==> src/rtl/id_ex_pipe.sv <==
// -----------------------------------------------------------------------------
// id_ex_pipe
//   ID/EX pipeline register with a valid/ready handshake. It holds the
//   decoded instruction, PC, PC+4, register-file operands, raw immediate and
//   the packed control bundle for the execute stage. It also handles:
//     - back-pressure from execute (out_ready),
//     - flush of the held and incoming instruction (taken branch),
//     - load-use hazard detection with single-bubble insertion.
//
//   Optional build macro ID_EX_WB_BYPASS_EN:
//     When defined, writeback data presented in the same cycle as a capture
//     replaces a stale register-file operand whose source register matches
//     wb_addr (x0 is never bypassed). When undefined, the wb_* ports are
//     present but ignored.
//
// Ports
//   clk            rising-edge clock
//   reset          synchronous, active-low reset
//   in_valid       decode presents a valid instruction
//   in_ready       stage accepts the input this cycle (combinational)
//   in_inst        instruction (rs1=[19:15], rs2=[24:20], rd=[11:7])
//   in_pc          instruction PC
//   in_pc_inc      PC+4
//   in_data_1/2    register-file read data for rs1/rs2
//   in_imm         raw immediate bits inst[31:7]
//   in_ctrl        packed control bundle
//   in_is_load     instruction is a load
//   in_reg_wr_en   instruction writes rd
//   flush          kill held and incoming instruction
//   wb_wr_en       writeback enable
//   wb_addr        writeback destination register
//   wb_data        writeback data
//   out_valid      registered instruction valid
//   out_ready      execute accepts the registered instruction
//   out_inst, out_pc, out_pc_inc, out_data_1, out_data_2   registered copies
//   out_imm        registered immediate
//   out_ctrl       registered control, zero when the stage holds a bubble
//   out_rd         registered destination register
//   out_reg_wr_en  registered write enable, gated by out_valid
//   hazard_stall   load-use stall active this cycle (combinational)
// -----------------------------------------------------------------------------
module id_ex_pipe #(
  parameter int XLEN   = 32,
  parameter int IMM_W  = 25,
  parameter int CTRL_W = 24,
  parameter int RA_W   = 5
) (
  input  logic              clk,
  input  logic              reset,

  input  logic              in_valid,
  output logic              in_ready,
  input  logic [XLEN-1:0]   in_inst,
  input  logic [XLEN-1:0]   in_pc,
  input  logic [XLEN-1:0]   in_pc_inc,
  input  logic [XLEN-1:0]   in_data_1,
  input  logic [XLEN-1:0]   in_data_2,
  input  logic [IMM_W-1:0]  in_imm,
  input  logic [CTRL_W-1:0] in_ctrl,
  input  logic              in_is_load,
  input  logic              in_reg_wr_en,

  input  logic              flush,

  input  logic              wb_wr_en,
  input  logic [RA_W-1:0]   wb_addr,
  input  logic [XLEN-1:0]   wb_data,

  output logic              out_valid,
  input  logic              out_ready,
  output logic [XLEN-1:0]   out_inst,
  output logic [XLEN-1:0]   out_pc,
  output logic [XLEN-1:0]   out_pc_inc,
  output logic [XLEN-1:0]   out_data_1,
  output logic [XLEN-1:0]   out_data_2,
  output logic [IMM_W-1:0]  out_imm,
  output logic [CTRL_W-1:0] out_ctrl,
  output logic [RA_W-1:0]   out_rd,
  output logic              out_reg_wr_en,
  output logic              hazard_stall
);

  // Register fields decoded from the incoming instruction.
  logic [RA_W-1:0] rs1;
  logic [RA_W-1:0] rs2;
  logic [RA_W-1:0] rd_in;

  assign rs1   = in_inst[15 +: RA_W];
  assign rs2   = in_inst[20 +: RA_W];
  assign rd_in = in_inst[7  +: RA_W];

  // Internal state not exposed directly on the output side.
  logic held_is_load;
  logic wr_en_q;

  // The register may take a new value when empty or when execute drains it.
  logic adv;
  logic luh;

  assign adv = !out_valid || out_ready;

  // A held load whose rd feeds the incoming instruction cannot have its data
  // yet; x0 is hard-wired and never creates a dependency.
  assign luh = out_valid && held_is_load && (out_rd != '0) && in_valid &&
               ((out_rd == rs1) || (out_rd == rs2));

  assign hazard_stall  = luh;
  // Under flush the incoming transfer is consumed and discarded.
  assign in_ready      = flush || (adv && !luh);
  assign out_reg_wr_en = out_valid && wr_en_q;

  // Operand selection at capture time.
  logic [XLEN-1:0] data_1_sel;
  logic [XLEN-1:0] data_2_sel;

`ifdef ID_EX_WB_BYPASS_EN
  assign data_1_sel = (wb_wr_en && (wb_addr != '0) && (wb_addr == rs1)) ? wb_data : in_data_1;
  assign data_2_sel = (wb_wr_en && (wb_addr != '0) && (wb_addr == rs2)) ? wb_data : in_data_2;
`else
  assign data_1_sel = in_data_1;
  assign data_2_sel = in_data_2;
  // Writeback ports are part of the interface but have no effect here.
  logic unused_wb;
  assign unused_wb = &{1'b0, wb_wr_en, wb_addr, wb_data};
`endif

  // NOTE: sequential state uses non-blocking assignments so every register
  // samples the pre-edge values, independent of statement order.
  always_ff @(posedge clk) begin
    if (!reset) begin
      out_valid    <= 1'b0;
      out_inst     <= '0;
      out_pc       <= '0;
      out_pc_inc   <= '0;
      out_data_1   <= '0;
      out_data_2   <= '0;
      out_imm      <= '0;
      out_ctrl     <= '0;
      out_rd       <= '0;
      wr_en_q      <= 1'b0;
      held_is_load <= 1'b0;
    end else if (flush || (adv && luh)) begin
      // Kill or bubble: drop validity and side effects, data fields hold.
      out_valid <= 1'b0;
      out_ctrl  <= '0;
      wr_en_q   <= 1'b0;
    end else if (adv && in_valid) begin
      out_valid    <= 1'b1;
      out_inst     <= in_inst;
      out_pc       <= in_pc;
      out_pc_inc   <= in_pc_inc;
      out_data_1   <= data_1_sel;
      out_data_2   <= data_2_sel;
      out_imm      <= in_imm;
      out_ctrl     <= in_ctrl;
      out_rd       <= rd_in;
      wr_en_q      <= in_reg_wr_en;
      held_is_load <= in_is_load;
    end else if (adv) begin
      // Drained with nothing new: present an empty slot.
      out_valid <= 1'b0;
      out_ctrl  <= '0;
    end
  end

endmodule

==> config.mk <==
export PLATFORM = ihp-sg13g2
export DESIGN_NAME = id_ex_pipe
export DESIGN_NICKNAME = d
export VERILOG_FILES = /design/src/rtl/id_ex_pipe.sv
export SDC_FILE = /design/constraint.sdc
export NUM_CORES = 1
export LEC_CHECK = 0
export BUFFER_PORTS_ARGS = -buffer_cell sg13g2_buf_4
export CAP_MARGIN = 0
export CORE_MARGIN = 20
export CORE_UTILIZATION = 50
export CTS_BUF_LIST = sg13g2_buf_2
export DETAILED_ROUTE_END_ITERATION = 8
export GPL_TIMING_DRIVEN = 0
export PLACE_DENSITY = 0.92
export SLEW_MARGIN = 15
export SYNTH_ARGS = -nofsm -noshare
export SYNTH_HDL_FRONTEND = slang
export SYNTH_SLANG_ARGS = --single-unit
==> constraint.sdc <==
create_clock -name clk -period 2.2 [get_ports clk]
set_input_delay 0.44 -clock clk [delete_from_list [all_inputs] [get_ports clk]]
set_output_delay 0.44 -clock clk [all_outputs]
set_load 0.05 [all_outputs]
==> results.toml, run 1 <==
[timing]
fin_skew_ns = 0.0245
final_hold_viol_count = 0
slew-limit-headroom = 0.894
tightest_slew_ns = 0.266
drv_fanout = 0
rsz0062_at_grt = "false"
fmax_mhz = 498
timing.final.crit_share = 0.913
setup_viol = 0
fin_setup_tns_ns = 0
drv_slew = 0
setup_ws_ns = 0.192
min_period_ns = 2.01

[pwr]
pwr-share-comb = 0.159
p_leak_nw = 860
vdd.ir_drop.worst_uv = 6420
switchingPower_mw = 1.75
pwr-share-clk = 0.194
seqPwrFrac = 0.648
powerDensity_mw_per_mm2 = 298
p_int_mw = 6.70
sw_frac_of_total = 0.207

[clock_network]
path_clk_slew_ns = 0.07
clkLatencyLatePin_ns = 0.45
clock-sinks = 212
h-tree-depth = 3
cts_buffers = 60
ctsHoldBuffers = 0
cts_buffer_depth = 3
root_buffer = "buf_2"
tritoncts = "built"
postCtsSetupBuffers = 0

[worst_setup_path]
r2r-end = "out_data_1[9]$_SDFFE_PN0P_"
cp-endpoint = "out_data_1[9]$_SDFFE_PN0P_"
crit_chain = "xor2_1, nor3_2, a22oi_1, buf_4, o21ai_1, buf_8, buf_16, buf_4, buf_16, buf_1, mux2_1"
critPathArrivalTime_ns = 2.33
critPathMaxStageDelay_ns = 0.31
setup.worst_path.start = "out_inst[9]$_SDFFE_PN0P_"
reg2regPathDepth = 11
r2r-start = "out_inst[9]$_SDFFE_PN0P_"
cp-start-kind = "flop"
cpMaxStageDelayCell = "dfrbpq_1"
reg2reg_slack_ns = 0.19
crit_path_max_fanout = 8
crit_type = "reg -> reg"
crit_path_end_kind = "flop"
crit_required_ns = 2.52

[global_route]
grt_max_degree = 9
grt_pass1_vias = 9183
grt_overflow = 0
antenna_found_initial = 0
grt_util_all_layers = 0.118
grt_pass1_wl_um = 73100

[logic_synthesis]
ys_seq_elements = 212
seq_area_frac_synth = 0.537
syn_area_mm2 = 0.0193
yosys-top-cells-area = "dfrbpq_1, and2_1, mux2_1"
synth_top_area_cell = "dfrbpq_1"
synth_cell_types = 21
synthCells = 954
yosysWarnings = 1
yosys.area.top_type_share = 0.537
synth.avg_cell_area_um2 = 20.3

[floorplan]
pin_count = 472
core.rowCount = 51
dieArea_mm2 = 0.0560
die_w_um = 237
n_tap_cell = 0
die_h_um = 237
core_mm2 = 0.0378
initial_utilization = 0.511

[placed_design]
placed_area_mm2 = 0.0276
dp_slack_ns = -0.442
port_buffers = 432
dpl.hpwl_um = 43000
gp_congestion = 0.614

[routing]
final_antenna_net_count = 0
num_vias = 8639
firstDrtPassIters = 4
drt_iter0_markers = 409
drcViolationCount = 0
finalWirelength_um = 51300
via_per_inst = 4.91
wl_per_cell_um = 29.1

[finish]
fin_nets = 1978
syn2layout_area_growth_pct = 46.9
drive_gt1_frac = 0.302
final_cell_mix = "buf_4, and2_1, dfrbpq_1, tiehi, mux2_1"
utilization = 0.750
final_common_cell = "buf_4"
fin_area_mm2 = 0.0284

[run]
drv_cap = 0

[hold_path]
hold_class = "in -> reg"

[status]
status = "finished clean"
## cells in the mapped netlist
cell type and count:
nand2_1 26, buf_2 5, tiehi 1, a22oi_1 1
and2_1 373, nor2_1 6, a21oi_1 2, and3_1 1
buf_8 6, o21ai_1 29, inv_1 24, nand4_1 1
nor4_1 1, nor3_2 2, dfrbpq_1 212, mux2_1 186
buf_1 47, buf_4 1, xor2_1 10, buf_16 16
nand2b_1 4
## worst max-delay path: cells and delay by family, from the launching register on
kind,cells,cell delay (ns)
compound gates,2,0.22
xor+xnor,1,0.12
buf+inv,6,0.85
flops,1,0.31
mux,1,0.23
simple gates,1,0.11
## metrics by stage
step | hold slack [ns] | cells | total power, mW
2_1_floorplan | 0.269 | 1165 | 6.31
3_3_place_gp | 0.275 | 1597 | 6.83
3_5_place_dp | 0.279 | 1662 | 6.90
4_1_cts | 0.138 | 1760 | 8.44
5_1_grt | 0.0902 | 1760 | 8.71
6_report | 0.159 | 1761 | 8.45
## power by group through the flow
| stage | registers [mW] | logic [mW] | clock network, mW |
|---|---|---|---|
| final | 5.47 | 1.34 | 1.64 |
| after global routing | 5.47 | 1.42 | 1.82 |
| after CTS | 5.47 | 1.34 | 1.63 |
| after detailed placement | 5.56 | 1.34 | 0 |
| after global placement | 5.55 | 1.28 | 0 |
| after floorplan | 5.82 | 0.486 | 0 |
## worst min-delay path by stage
stage / start / end / slack, ns / depth (start not counted)
final: in_ctrl[16] / out_ctrl[16]$_SDFFE_PP0P_ / 0.16 / 3
after global routing: in_ctrl[18] / out_ctrl[18]$_SDFFE_PP0P_ / 0.09 / 3
after CTS: in_ctrl[16] / out_ctrl[16]$_SDFFE_PP0P_ / 0.14 / 3
after detailed placement: out_ctrl[16]$_SDFFE_PP0P_ / out_ctrl[16]$_SDFFE_PP0P_ / 0.28 / 2
after global placement: out_ctrl[0]$_SDFFE_PP0P_ / out_ctrl[0]$_SDFFE_PP0P_ / 0.27 / 2
after floorplan: wr_en_q$_SDFFE_PP0P_ / wr_en_q$_SDFFE_PP0P_ / 0.27 / 2
## sequential cells by signal (all words and copies together) (netlist names)
register,cells
out_imm,25
wr_en_q,1
out_data_1,32
out_pc_inc,32
out_valid,1
out_data_2,32
out_pc,32
out_ctrl,24
held_is_load,1
out_inst,32
## layout make-up
class	count	area [um^2]
Antenna cell	1	5.44
Buffer	75	1270
Clock inverter	33	185
Fill cell	1543	9460
Multi-Input combinational cell	642	7530
Clock buffer	65	590
Tie cell	212	1540
Sequential cell	212	10400
Inverter	24	131
Timing Repair Buffer	497	6750
## layer usage
metal	GRT usage	vias to the layer above	wire length (um)	share of wire
Metal1	-	4596	-	-
Metal2	0.303	3846	27900	0.54
Metal3	0.181	193	21700	0.42
Metal4	0.00173	4	1670	0.033
Metal5	0	-	18	0.00035
## repair_timing
action,4_1_cts,5_1_grt
setup endpoints to repair,80,64
pin swaps,0,0
gates resized for setup,2,1
## cell families after synthesis
kind of cell / Yosys count / synth area share
xor gates and xnor gates: 10 / 0.00751
AOI/OAI and AO/OA: 32 / 0.0151
buffers and inverters: 99 / 0.0724
DFF: 212 / 0.537
and+or+nand+nor: 414 / 0.192
other: 1 / 0.000376
muxes: 186 / 0.175
(Power assumes the default switching activity.)
==> run 2: changes to the inputs <==
--- a/config.mk
+++ b/config.mk
@@ -8,11 +8,11 @@
 export BUFFER_PORTS_ARGS = -buffer_cell sg13g2_buf_4
 export CAP_MARGIN = 0
 export CORE_MARGIN = 20
-export CORE_UTILIZATION = 50
+export CORE_UTILIZATION = 30
 export CTS_BUF_LIST = sg13g2_buf_2
 export DETAILED_ROUTE_END_ITERATION = 8
 export GPL_TIMING_DRIVEN = 0
-export PLACE_DENSITY = 0.92
+export PLACE_DENSITY = 0.63
 export SLEW_MARGIN = 15
 export SYNTH_ARGS = -nofsm -noshare
 export SYNTH_HDL_FRONTEND = slang
==> run 2 against run 1 <==
Net effect: via count shrank 2.9%; maximum frequency is essentially flat; non-clock buffer count is the same; die area grew 54%; critical path depth is the same; first-iteration DRC count shrank 25%; utilization shrank 30 points; critical path type unchanged; critical endpoint is now out_pc[30]$_SDFFE_PN0P_; largest cell class unchanged; highest routed layer unchanged.
==> results.toml, run 2 (synthesized netlist as in run 1, its figures left out) <==
[status]
status = "finished clean"

[clock_network]
path_clk_slew_ns = 0.06
tritoncts = "built"
postCtsSetupBuffers = 0
ctsHoldBuffers = 0
cts_resized = 3
cts_buffer_depth = 3
clock-sinks = 212
h-tree-depth = 3
cts_buffers = 63
root_buffer = "buf_2"
clkLatencyLatePin_ns = 0.47

[timing]
fin_skew_ns = 0.0276
min_period_ns = 2.01
drv_slew = 0
fin_setup_tns_ns = 0
final_hold_viol_count = 0
drv_fanout = 0
timing.final.crit_share = 0.913
hold_slack_ns = 0.145
setup_ws_ns = 0.190
setup_viol = 0
fmax_mhz = 498
rsz0062_at_grt = "false"
tightest_slew_ns = 0.327
slew-limit-headroom = 0.870

[hold_path]
hold_path.startpoint = "in_ctrl[4]"
min_to = "out_ctrl[4]$_SDFFE_PP0P_"
hold_class = "in -> reg"
hold_path_depth = 3

[pwr]
pwr-share-clk = 0.193
p_int_mw = 6.70
p_leak_nw = 2390
vdd.ir_drop.worst_uv = 3290
sw_frac_of_total = 0.207
pwr-share-comb = 0.159
powerDensity_mw_per_mm2 = 298
seqPwrFrac = 0.648
switchingPower_mw = 1.75

[finish]
drive_gt1_frac = 0.303
fin_nets = 1981
seq_area_mm2 = 0.0104
syn2layout_area_growth_pct = 46.7
final_common_cell = "buf_4"
final_cell_mix = "buf_4, and2_1, dfrbpq_1, tiehi, mux2_1"
insertedDiodeCount = 0
multiInputGateArea_mm2 = 0.00753
fin_area_mm2 = 0.0284
fillers = 3782

[worst_setup_path]
crit_chain = "xor2_1, nor3_2, a22oi_1, buf_4, o21ai_1, buf_8, buf_16, buf_2, buf_16, buf_1, mux2_1"
crit_path_max_fanout = 8
critPathArrivalTime_ns = 2.34
crit_type = "reg -> reg"
r2r-start = "out_inst[9]$_SDFFE_PN0P_"
cpMaxStageDelayCell = "dfrbpq_1"
cp-start-kind = "flop"
crit_required_ns = 2.53
r2r-end = "out_pc[30]$_SDFFE_PN0P_"
reg2reg_slack_ns = 0.19
reg2regPathDepth = 11
path_common_cell = "buf_16"
crit_path_end_kind = "flop"
critPathMaxStageDelay_ns = 0.30

[floorplan]
core.rowCount = 66
core_mm2 = 0.0632
dieArea_mm2 = 0.0863
initial_utilization = 0.306
die_h_um = 294
pin_count = 472
n_tap_cell = 0
die_w_um = 294

[global_route]
grt_overflow = 0
busiest_layer = "Metal2"
grt_pass1_vias = 9391
grt_max_degree = 9
use_metal2 = 0.193
grt_util_all_layers = 0.0805
gr-usage-metal3 = 0.134
grt_pass1_wl_um = 76500
antenna_found_initial = 1
grtUsagemetal4 = 0

[routing]
via_per_inst = 4.78
wl_per_cell_um = 30.7
firstDrtPassIters = 4
final_antenna_net_count = 0
num_vias = 8391
drt_iter0_markers = 307
finalWirelength_um = 53900
drcViolationCount = 0

[placed_design]
dp_slack_ns = -0.531
port_buffers = 432
dpl.hpwl_um = 45200
placed_area_mm2 = 0.0276
gp_congestion = 0.583

[run]
drv_cap = 0
-- run 2: changes by cell type in the layout (fill, tap and decap cells not counted) --
cell,before,now
inv_1,54,49
antennanp,1,0
-- run 2: worst max-delay path by stage --
stage | startpoint | end | depth (start not counted)
final | out_inst[9]$_SDFFE_PN0P_ | out_pc[30]$_SDFFE_PN0P_ | 11
after floorplan | in_inst[22] | in_ready | 6
after global placement | in_inst[22] | out_data_2[20]$_SDFFE_PN0P_ | 10
after CTS | out_inst[8]$_SDFFE_PN0P_ | out_inst[1]$_SDFFE_PN0P_ | 11
after detailed placement | in_inst[22] | out_data_1[5]$_SDFFE_PN0P_ | 12
after global routing | out_inst[9]$_SDFFE_PN0P_ | out_inst[1]$_SDFFE_PN0P_ | 11
-- run 2: worst max-delay path, delay by kind of cell, from the launching register on --
kind	cells	cell delay, ns
xor gates and xnor gates	1	0.12
muxes	1	0.21
buffers and inverters	6	0.90
and+or+nand+nor	1	0.10
AOI/OAI and AO/OA	2	0.22
DFF	1	0.30
-- run 2: metrics by stage --
step / util / cells / power, mW
2_1_floorplan: - / 1165 / 6.31
3_3_place_gp: 0.429 / 1597 / 6.86
3_5_place_dp: 0.436 / 1662 / 6.91
4_1_cts: 0.448 / 1755 / 8.51
5_1_grt: 0.448 / 1755 / 8.77
6_report: 0.448 / 1755 / 8.45
-- run 2: layer usage --
layer,vias to the layer above,share of wire,routed length (um)
Metal1,4582,-,-
Metal4,4,0.0083,445
Metal5,-,0.00043,23
Metal3,60,0.46,24800
Metal2,3745,0.53,28500
-- run 2: area by class of cell --
cell class	count	share of cell area
Buffer	75	0.0447
Clock buffer	65	0.0208
Multi-Input combinational cell	642	0.266
Sequential cell	212	0.366
Timing Repair Buffer	497	0.238
Tie cell	212	0.0543
Inverter	24	0.00461
Clock inverter	28	0.00557
-- run 2: power by group through the flow --
stage	logic, mW	registers (mW)	clock network [mW]
after floorplan	0.486	5.82	0
after global placement	1.31	5.55	0
after detailed placement	1.36	5.56	0
after CTS	1.35	5.47	1.69
after global routing	1.43	5.47	1.87
final	1.34	5.47	1.63
==> run 3: changes to the inputs <==
==> constraint.sdc (replaced) <==
create_clock -name clk -period 2.2 [get_ports clk]
set_input_delay 0.33 -clock clk [delete_from_list [all_inputs] [get_ports clk]]
set_output_delay 0.33 -clock clk [all_outputs]
set_load 0.05 [all_outputs]
==> run 3 against run 2 <==
Net effect: cell area up 1.5%; combinational power barely moved; non-clock buffer count increased by 26; largest power group unchanged; highest routed layer unchanged; flip-flop and latch count did not move.
==> results.toml, run 3 (synthesized netlist as in run 1, its figures left out) <==
[worst_setup_path]
crit_path_max_fanout = 8
reg2reg_slack_ns = 0.19
crit_required_ns = 2.53
r2r-start = "out_inst[9]$_SDFFE_PN0P_"
crit_type = "reg -> reg"
r2r-end = "out_pc[30]$_SDFFE_PN0P_"
crit_path_end_kind = "flop"
reg2regPathDepth = 11
cp-start-kind = "flop"
critPathArrivalTime_ns = 2.34

[routing]
drt_iter0_markers = 317
finalWirelength_um = 54300
dr_wl_metal3_um = 24900
wl_per_cell_um = 30.5
wl_metal2_um = 29000
via_per_inst = 4.77
num_vias = 8498
wl_metal4_um = 439
drcViolationCount = 0
final_antenna_net_count = 0
firstDrtPassIters = 4

[pwr]
sw_frac_of_total = 0.207
seqPwrFrac = 0.645
p_int_mw = 6.72
powerDensity_mw_per_mm2 = 295
p_leak_nw = 2380
switchingPower_mw = 1.75
pwr-share-clk = 0.193
vdd.ir_drop.worst_uv = 3290
pwr-share-comb = 0.162

[timing]
fmax_mhz = 497
drv_slew = 0
fin_setup_tns_ns = 0
setup_viol = 0
fin_skew_ns = 0.0288
min_period_ns = 2.01
tightest_slew_ns = 0.326
timing.final.crit_share = 0.914
slew-limit-headroom = 0.870
final_hold_viol_count = 0
rsz0062_at_grt = "false"
drv_fanout = 0

[global_route]
antenna_found_initial = 1
grt_pass1_wl_um = 76900
grt_pass1_vias = 9448
grt_overflow = 0
grt_max_degree = 9
grt_util_all_layers = 0.0809

[floorplan]
core_mm2 = 0.0632
n_tap_cell = 0
core.rowCount = 66
dieArea_mm2 = 0.0863
pin_count = 472
die_w_um = 294
initial_utilization = 0.306
die_h_um = 294

[clock_network]
cts_buffer_depth = 3
root_buffer = "buf_2"
tritoncts = "built"
path_clk_slew_ns = 0.06
clock-sinks = 212
clkLatencyLatePin_ns = 0.47
h-tree-depth = 3
cts_buffers = 63

[hold_path]
hold_path.startpoint = "in_inst[6]"
hold_class = "in -> reg"
min_to = "out_inst[6]$_SDFFE_PN0P_"
hold_path_depth = 3

[finish]
seq_area_mm2 = 0.0104
fin_nets = 2007
fillers = 3746
utilization = 0.455
final_cell_mix = "buf_4, and2_1, dfrbpq_1, tiehi, mux2_1"
insertedDiodeCount = 0
syn2layout_area_growth_pct = 48.9
final_common_cell = "buf_4"
drive_gt1_frac = 0.299
multiInputGateArea_mm2 = 0.00753

[run]
drv_cap = 0

[status]
status = "finished clean"

[placed_design]
gp_congestion = 0.583
dpl.hpwl_um = 45200
port_buffers = 432
run 3: cell types whose count changed in the layout (fill, tap and decap cells not counted), sizes merged:
| cell | before | now |
|---|---|---|
| dlygate4sd3 | 0 | 26 |
run 3: final cells by class:
cell class                 count  share of cell area
timing repair buffer         523               0.249
clock inverter                28             0.00549
multi-input combinational    642               0.262
tie                          212              0.0535
buffer                        75              0.0441
clock buffer                  65              0.0205
sequential                   212               0.361
inverter                      24             0.00454
run 3: through the flow:
| step | cell area (um^2) | worst slack [ns] | total power, mW | std cells | hold slack (ns) |
|---|---|---|---|---|---|
| final | 28800 | 0.189 | 8.48 | 1781 | 0.114 |
| after global routing | 28800 | 0.00176 | 8.81 | 1781 | 0.00286 |
| after CTS | 28600 | 0.145 | 8.53 | 1770 | 0.000179 |
| after detailed placement | 27600 | -0.421 | 6.91 | 1662 | 0.279 |
| after global placement | 27100 | 0.589 | 6.86 | 1597 | 0.277 |
| after floorplan | 20900 | 0.714 | 6.31 | 1165 | 0.269 |
run 3: layer usage:
| layer | global-route usage | part of all wire |
|---|---|---|
| Metal5 | 0 | 0.00061 |
| Metal4 | 0 | 0.0081 |
| Metal3 | 0.135 | 0.46 |
| Metal2 | 0.195 | 0.53 |
run 3: worst max path at each step:
stage                                   from                          end
floorplan           out_inst[8]$_SDFFE_PN0P_   out_data_1[0]$_SDFFE_PN0P_
global placement                 in_inst[22]  out_data_2[20]$_SDFFE_PN0P_
detailed placement               in_inst[22]   out_data_1[5]$_SDFFE_PN0P_
CTS                 out_inst[8]$_SDFFE_PN0P_     out_inst[1]$_SDFFE_PN0P_
global route        out_inst[9]$_SDFFE_PN0P_     out_inst[1]$_SDFFE_PN0P_
finish              out_inst[9]$_SDFFE_PN0P_      out_pc[30]$_SDFFE_PN0P_
run 3: repair_timing:
action,CTS,global route
hold endpoints to repair,15,11
setup buffers,0,0
hold buffers,15,11
gates resized for setup,3,0
setup endpoints to repair,104,0
run 3: worst max-delay path, cell delays in order (launching register included):
cell and delay (ns):
dfrbpq_1 0.30, xor2_1 0.12, nor3_2 0.10, a22oi_1 0.09
buf_4 0.11, o21ai_1 0.13, buf_8 0.14, buf_16 0.08
buf_2 0.21, buf_16 0.13, buf_1 0.23, mux2_1 0.21
run 3: power by group through the flow:
stage	clock network, mW	logic [mW]	registers [mW]
after floorplan	0	0.486	5.82
after global placement	0	1.31	5.55
after detailed placement	0	1.36	5.56
after CTS	1.69	1.37	5.47
after global routing	1.87	1.46	5.47
final	1.63	1.37	5.47
